File: src/rtl/nand_logic_unit.sv
// nand_logic_unit: eight-function bitwise logic unit whose datapath is built only from 2-input NANDs.
// Optional built-in self-test is compiled in when the macro NAND_LOGIC_BIST_EN is defined.
module nand_logic_unit #(
    parameter int WIDTH       = 4,
    parameter int HOLD_CYCLES = 1
) (
    input  logic             clk,
    input  logic             rst,
    input  logic [2:0]       op,
    input  logic [WIDTH-1:0] A,
    input  logic [WIDTH-1:0] B,
    input  logic             in_valid,
    output logic [WIDTH-1:0] Z,
    output logic             out_valid,
    input  logic             bist_start,
    output logic             bist_busy,
    output logic             bist_done,
    output logic             bist_pass,
    output logic [7:0]       err_count
);

    function automatic logic nand2(input logic a, input logic b);
        return ~(a & b);
    endfunction

    // 2:1 select (s=0 -> d0, s=1 -> d1) expressed as four NANDs.
    function automatic logic mux2n(input logic s, input logic d0, input logic d1);
        return nand2(nand2(d0, nand2(s, s)), nand2(d1, s));
    endfunction

    function automatic logic [WIDTH-1:0] nand2v(input logic [WIDTH-1:0] a, input logic [WIDTH-1:0] b);
        logic [WIDTH-1:0] y;
        for (int i = 0; i < WIDTH; i++) y[i] = nand2(a[i], b[i]);
        return y;
    endfunction

    logic [2:0]       dp_op;
    logic [WIDTH-1:0] dp_a, dp_b, nand_ab, dp_y;
    logic             start, accept;
    logic [WIDTH-1:0] z_q;
    logic             out_valid_q;

    // nand_ab is the shared first gate of every bit slice.
    assign nand_ab = nand2v(dp_a, dp_b);

    for (genvar i = 0; i < WIDTH; i++) begin : g_bit
        logic na, nb, f_and, f_or, f_nor, t1, t2, f_xor, f_xnor, f_buf;
        logic m0, m1, m2, m3, p0, p1;
        assign na     = nand2(dp_a[i], dp_a[i]);
        assign nb     = nand2(dp_b[i], dp_b[i]);
        assign f_and  = nand2(nand_ab[i], nand_ab[i]);
        assign f_or   = nand2(na, nb);
        assign f_nor  = nand2(f_or, f_or);
        assign t1     = nand2(dp_a[i], nand_ab[i]);
        assign t2     = nand2(dp_b[i], nand_ab[i]);
        assign f_xor  = nand2(t1, t2);
        assign f_xnor = nand2(f_xor, f_xor);
        assign f_buf  = nand2(na, na);
        assign m0     = mux2n(dp_op[0], nand_ab[i], f_and);
        assign m1     = mux2n(dp_op[0], f_or, f_nor);
        assign m2     = mux2n(dp_op[0], f_xor, f_xnor);
        assign m3     = mux2n(dp_op[0], na, f_buf);
        assign p0     = mux2n(dp_op[1], m0, m1);
        assign p1     = mux2n(dp_op[1], m2, m3);
        assign dp_y[i] = mux2n(dp_op[2], p0, p1);
    end

    always_ff @(posedge clk) begin
        if (rst) begin
            z_q         <= '0;
            out_valid_q <= 1'b0;
        end else begin
            out_valid_q <= accept;
            if (accept) z_q <= dp_y;
        end
    end

    assign Z         = z_q;
    assign out_valid = out_valid_q;

`ifdef NAND_LOGIC_BIST_EN
    typedef enum logic [1:0] {IDLE, RUN, DONE} state_t;

    localparam int             VW        = 3 + 2 * WIDTH;
    localparam logic [VW-1:0]  VEC_LAST  = {VW{1'b1}};
    localparam logic [3:0]     HOLD_LAST = 4'(HOLD_CYCLES - 1);

    function automatic logic [WIDTH-1:0] golden(input logic [2:0] o, input logic [WIDTH-1:0] a,
                                                input logic [WIDTH-1:0] b);
        case (o)
            3'd0:    return ~(a & b);
            3'd1:    return a & b;
            3'd2:    return a | b;
            3'd3:    return ~(a | b);
            3'd4:    return a ^ b;
            3'd5:    return ~(a ^ b);
            3'd6:    return ~a;
            default: return a;
        endcase
    endfunction

    state_t           state_q;
    logic [VW-1:0]    vec_q;
    logic [3:0]       hold_q;
    logic             drain_q, cmp_q, busy_q, done_q, pass_q;
    logic [7:0]       err_q;
    logic [WIDTH-1:0] res_q, gold_q;
    logic [2:0]       vec_op;
    logic [WIDTH-1:0] vec_a, vec_b;
    logic             mismatch;

    assign vec_op   = vec_q[VW-1 -: 3];
    assign vec_a    = vec_q[2*WIDTH-1 -: WIDTH];
    assign vec_b    = vec_q[WIDTH-1:0];
    assign start    = bist_start && (state_q != RUN);
    assign accept   = in_valid && !busy_q && !start;
    assign dp_op    = busy_q ? vec_op : op;
    assign dp_a     = busy_q ? vec_a : A;
    assign dp_b     = busy_q ? vec_b : B;
    assign mismatch = cmp_q && (res_q != gold_q);

    // Datapath result and reference are captured together, compared on the next edge.
    always_ff @(posedge clk) begin
        res_q  <= dp_y;
        gold_q <= golden(vec_op, vec_a, vec_b);
    end

    always_ff @(posedge clk) begin
        if (rst) begin
            state_q <= IDLE;
            vec_q   <= '0;
            hold_q  <= '0;
            drain_q <= 1'b0;
            cmp_q   <= 1'b0;
            busy_q  <= 1'b0;
            done_q  <= 1'b0;
            pass_q  <= 1'b0;
            err_q   <= '0;
        end else begin
            if (mismatch && err_q != 8'hFF) err_q <= err_q + 8'd1;
            case (state_q)
                IDLE, DONE: begin
                    if (bist_start) begin
                        state_q <= RUN;
                        busy_q  <= 1'b1;
                        done_q  <= 1'b0;
                        pass_q  <= 1'b0;
                        err_q   <= '0;
                        vec_q   <= '0;
                        hold_q  <= '0;
                        drain_q <= 1'b0;
                        cmp_q   <= 1'b0;
                    end
                end
                RUN: begin
                    if (drain_q) begin
                        // Final cycle only resolves the last vector's comparison.
                        state_q <= DONE;
                        busy_q  <= 1'b0;
                        done_q  <= 1'b1;
                        pass_q  <= (err_q == 8'd0) && !mismatch;
                        drain_q <= 1'b0;
                        cmp_q   <= 1'b0;
                    end else begin
                        cmp_q <= (hold_q == HOLD_LAST);
                        if (hold_q == HOLD_LAST) begin
                            hold_q <= '0;
                            if (vec_q == VEC_LAST) drain_q <= 1'b1;
                            else                   vec_q   <= vec_q + VW'(1);
                        end else begin
                            hold_q <= hold_q + 4'd1;
                        end
                    end
                end
                default: state_q <= IDLE;
            endcase
        end
    end

    assign bist_busy = busy_q;
    assign bist_done = done_q;
    assign bist_pass = pass_q;
    assign err_count = err_q;
`else
    localparam int unused_hold = HOLD_CYCLES;
    logic unused_bist_start;

    assign unused_bist_start = bist_start;
    assign start     = 1'b0;
    assign accept    = in_valid && !start;
    assign dp_op     = op;
    assign dp_a      = A;
    assign dp_b      = B;
    assign bist_busy = 1'b0;
    assign bist_done = 1'b0;
    assign bist_pass = 1'b0;
    assign err_count = 8'd0;
`endif

endmodule
File: config.mk
export PLATFORM = asap7
export DESIGN_NAME = nand_logic_unit
export DESIGN_NICKNAME = d
export VERILOG_FILES = /design/src/rtl/nand_logic_unit.sv
export SDC_FILE = /design/constraint.sdc
export NUM_CORES = 1
export LEC_CHECK = 0
export ABC_AREA = 1
export BUFFER_PORTS_ARGS = -buffer_cell BUFx4_ASAP7_75t_R
export CORE_UTILIZATION = 40
export CORNER = BC
export CTS_CLUSTER_DIAMETER = 15
export CTS_CLUSTER_SIZE = 40
export DETAILED_ROUTE_END_ITERATION = 10
export GPL_TIMING_DRIVEN = 0
export PLACE_DENSITY = 0.78
export SKIP_CTS_REPAIR_TIMING = 1
export SYNTH_ARGS = -nofsm -noshare
export SYNTH_HDL_FRONTEND = slang
export SYNTH_SLANG_ARGS = --single-unit
export TNS_END_PERCENT = 5
File: constraint.sdc
# times in ps, capacitances in fF
create_clock -name clk -period 124 [get_ports clk]
set_clock_uncertainty 5 [all_clocks]
set_input_delay 18.6 -clock clk [delete_from_list [all_inputs] [get_ports clk]]
set_output_delay 18.6 -clock clk [all_outputs]
set_load 1 [all_outputs]
After elaboration in Yosys (flattened, before gate mapping)
Cells that the tools add are included.

Register bits: 5. Output and inout port bits: 16. Logic and storage cells: 221. Input bits: 15.

Bitwise logic cells: 219.

Operator list (count): 1-bit inverter (115); 1-bit AND (104).

Longest topological paths before layout
Depth in word-level cells: 18. Gate-level depth with buffers: 7. Depth with buffers taken out: 5.

Worst setup path after synthesis
OpenSTA, ideal clock, no wires.

Path kind: in2reg. Start: input op[0]. End: register z_q[0] (netlist: Z[0]). Data required time: 103.8 ps. Stages: 7. Setup slack: 12.7 ps. Path buffers: 2. Data arrival time: 91.1 ps. Setup time: 15.2 ps. Path through: BUFx6f -> BUFx12f -> AOI21x1 -> INVx2 -> AOI21x1 -> OAI21x1 -> AOI21x1.

Longest elaborated chain between the ends: 13. Elaborated cells on any way between the ends: 43. Classes of those cells: bitwise (43).

RTL lines: from (decl) (line 9) `input logic [2:0] op,`; 1-bit inverter (line 23) `return ~(a & b);`; 1-bit AND (line 23); 1-bit inverter (line 23); 1-bit AND (line 23); 1-bit inverter (line 23); 1-bit AND (line 23); 1-bit inverter (line 23); 1-bit AND (line 23); 1-bit inverter (line 23); 1-bit AND (line 23); 1-bit inverter (line 23); 1-bit AND (*) (line 23); 1-bit inverter (*) (line 23); to (signal assigned) (line 74) `if (accept) z_q <= dp_y;`; to (decl) (line 40) `logic [WIDTH-1:0] z_q;`.

Mark *: on every way between the ends. The rest lies on a longest branch, timed or not. A chain may end at the register's enable or synchronous reset.

Final worst setup path
Start: register z_q[1] (netlist: Z[1]). End: output Z[1].

RTL lines: to (decl) (line 13) `output logic [WIDTH-1:0] Z,`.

No word-level cell between the ends.

==> flow_metrics.tcl <==
set metrics [dict create \
    grt_max_degree 11 \
    fp.coreArea_um2 27.7 \
    viasPerCell 5.08 \
    setup_violations 0 \
    cts_inserted_buffers 3 \
    grtUsagem3_pct 9.28 \
    synth.cell_area_um2 12.0 \
    hp-class "in -> reg" \
    vias 868 \
    drc 0 \
    p_per_area_nw_per_um2 18300 \
    grtUsagem2_pct 9.29 \
    hp-start "rst" \
    h-tree-depth 1 \
    synth-xor-area-share_pct 8.04 \
    wl_per_cell_um 1.16 \
    ys_warn_count 1 \
    yosysUniqueCellTypes 16 \
    pre_cts_ws_ps 7.40 \
    drive_above_1_share_pct 35.3 \
    synth-simple-area-share_pct 17.8 \
    ant_nets 0 \
    layout.cells.non_filler 171 \
    worstRegToRegCells 2 \
    post-dp-hpwl_um 171 \
    endpoint_kind "primary output" \
    portBuffers 9 \
    final_cell_mix "AOI21x1, BUFx2, OAI21x1" \
    root_buffer "BUFx2" \
    seq_area_frac_synth_pct 12.2 \
    finalHoldViolCount 0 \
    setup_tns_ps 0 \
    drt-total-wl_um 199 \
    syn_inst 110 \
    rsz0062_at_grt "no" \
    vdd_drop_max_v 0.00947 \
    start_util_pct 43.2 \
    power.total_uw 269 \
    holdWs_ps 1.90 \
    track_usage_pct 4.76 \
    holdPathStages 2 \
    cts_buffer_depth 2 \
    worstPathRequired_ps 100 \
    cp.arrival_ps 90 \
    syn_to_final_growth_pct 23.0 \
    cts.sinks 5 \
    syn_avg_cell_area_um2 0.109 \
    synth_comb_area_leader "compound AO/OA/AOI/OAI gates" \
    firstDrtPassIters 2 \
    grt_pass1_wl_um 350 \
    tritoncts "done" \
    slowest_stage "DFFHQNx1" \
    drv_cap 0 \
    drtIter0Drc 6 \
    ys_seq_elements 5 \
    synth_compound_area_share_pct 37.5 \
    slowest_delay_ps 38 \
    r2r_slack_ps 45 \
    synth_fa_ha_area_share_pct 0 \
    die_x_um 7.47 \
    status "finished clean" \
    path_clk_slew_ps 9 \
    fin_nets 149 \
    cp-start-kind "register" \
    regToRegStartpoint "Z[2]$_SDFFE_PP0P_" \
    max_freq_ghz 8.77 \
    crit_chain "INVx1, BUFx4" \
    grt_pass1_vias 904 \
    max-slew-margin-rel_pct 87.5 \
    min_to "out_valid$_SDFF_PP0_" \
    fp.dieH_um 7.47 \
    slew_viol_final 0 \
    layout_commonest_cell "AOI21x1" \
    top_usage_layer "M2" \
    core.rowCount 19 \
    grt_overflow_total 0 \
    finalWorstPathRequiredPeriod_ps 114 \
    gp_congestion 0.483 \
    criticalPathCategory "reg -> out" \
    leakagePower_uw 0.00806 \
    worst_slack_ps 9.96 \
    dieArea_um2 55.8 \
    path_max_fanout 2 \
    worst_pin_slew_ps 40.0 \
    fill_cells 161 \
    use_m4_pct 2.54 \
    fin_crit_sh_pct 92.0 \
    clk_latency_ps 26 \
    antenna_cells 0 \
    place_inst 167 \
    ios 31 \
    worstReg2RegEnd "Z[2]$_SDFFE_PP0P_" \
]
power breakdown:
group | switching [uW] | total, uW | leakage [uW] | internal, uW
logic | 70.2 | 132 | 0.00709 | 62.2
clock network | 26.1 | 68.4 | 0.000174 | 42.3
registers | 2.28 | 68.6 | 0.000801 | 66.3
total | 98.6 | 269 | 0.00806 | 171
cells in the mapped netlist:
library cell  number  share of area, %
AOI21x1           22                21
BUFx2             13               7.9
OAI21x1           12                12
INVx1              9               3.3
NOR2x1             9               6.6
NAND2x1            8               5.8
AO21x1             6               4.4
INVx2              6               2.9
DFFHQNx1           5                12
BUFx3              4               2.9
BUFx6f             4               4.9
NAND3x1            4               5.4
XNOR2x2            4               5.4
XOR2x2             2               2.7
BUFx12f            1               2.2
TIELOx1            1              0.37
flip-flops by register name, summed over array words and instances, names as in the netlist:
| name | flops |
|---|---|
| Z | 4 |
| out_valid | 1 |
layout make-up:
class	instances	area, um^2	area share, %
Multi-Input combinational cell	67	7.58	51.5
Buffer	22	2.14	14.6
Sequential cell	5	1.46	9.90
Tap cell	38	1.11	7.52
Timing Repair Buffer	9	0.919	6.24
Inverter	15	0.744	5.05
Tie cell	11	0.481	3.27
Clock buffer	4	0.292	1.98
cells by family (layout without fill, tap and decap cells):
logic type	Yosys count	in the layout
other	1	11
buffers and inverters	37	50
XOR/XNOR	6	6
AO/OA/AOI/OAI	40	40
flip-flops	5	5
AND/OR/NAND/NOR	21	21
layer usage:
metal  part of all wire, %  routed length, um  up-vias
M1                       -                  -      370
M2                      34                 67      438
M3                      49                 98       41
M4                     9.0                 18       19
M5                     7.5                 15        0
M6                       0                  0        0
M7                       0                  0        -
worst max-delay path: cells and delay by family (launching register included):
kind	cells	cell delay [ps]
buffers and inverters	2	26
DFF	1	38
stage by stage:
stage / utilization [%] / instance area [um^2]
detailed placement: 52.1 / 14.4
CTS: 53.2 / 14.7
finish: 53.2 / 14.7
floorplan: - / 12.4
global placement: 52.1 / 14.4
global route: 53.2 / 14.7
worst max path at each step:
stage / start / endpoint / slack (ps) / depth (start not counted)
4_1_cts: Z[0]$_SDFFE_PP0P_ / Z[0] / 9 / 2
6_report: Z[1]$_SDFFE_PP0P_ / Z[1] / 10 / 2
2_1_floorplan: op[0] / Z[0]$_SDFFE_PP0P_ / 13 / 7
5_1_grt: Z[0]$_SDFFE_PP0P_ / Z[0] / 6 / 2
3_3_place_gp: op[1] / Z[1]$_SDFFE_PP0P_ / 7 / 6
3_5_place_dp: op[1] / Z[1]$_SDFFE_PP0P_ / 7 / 6
Power figures use the tool's default switching activity.
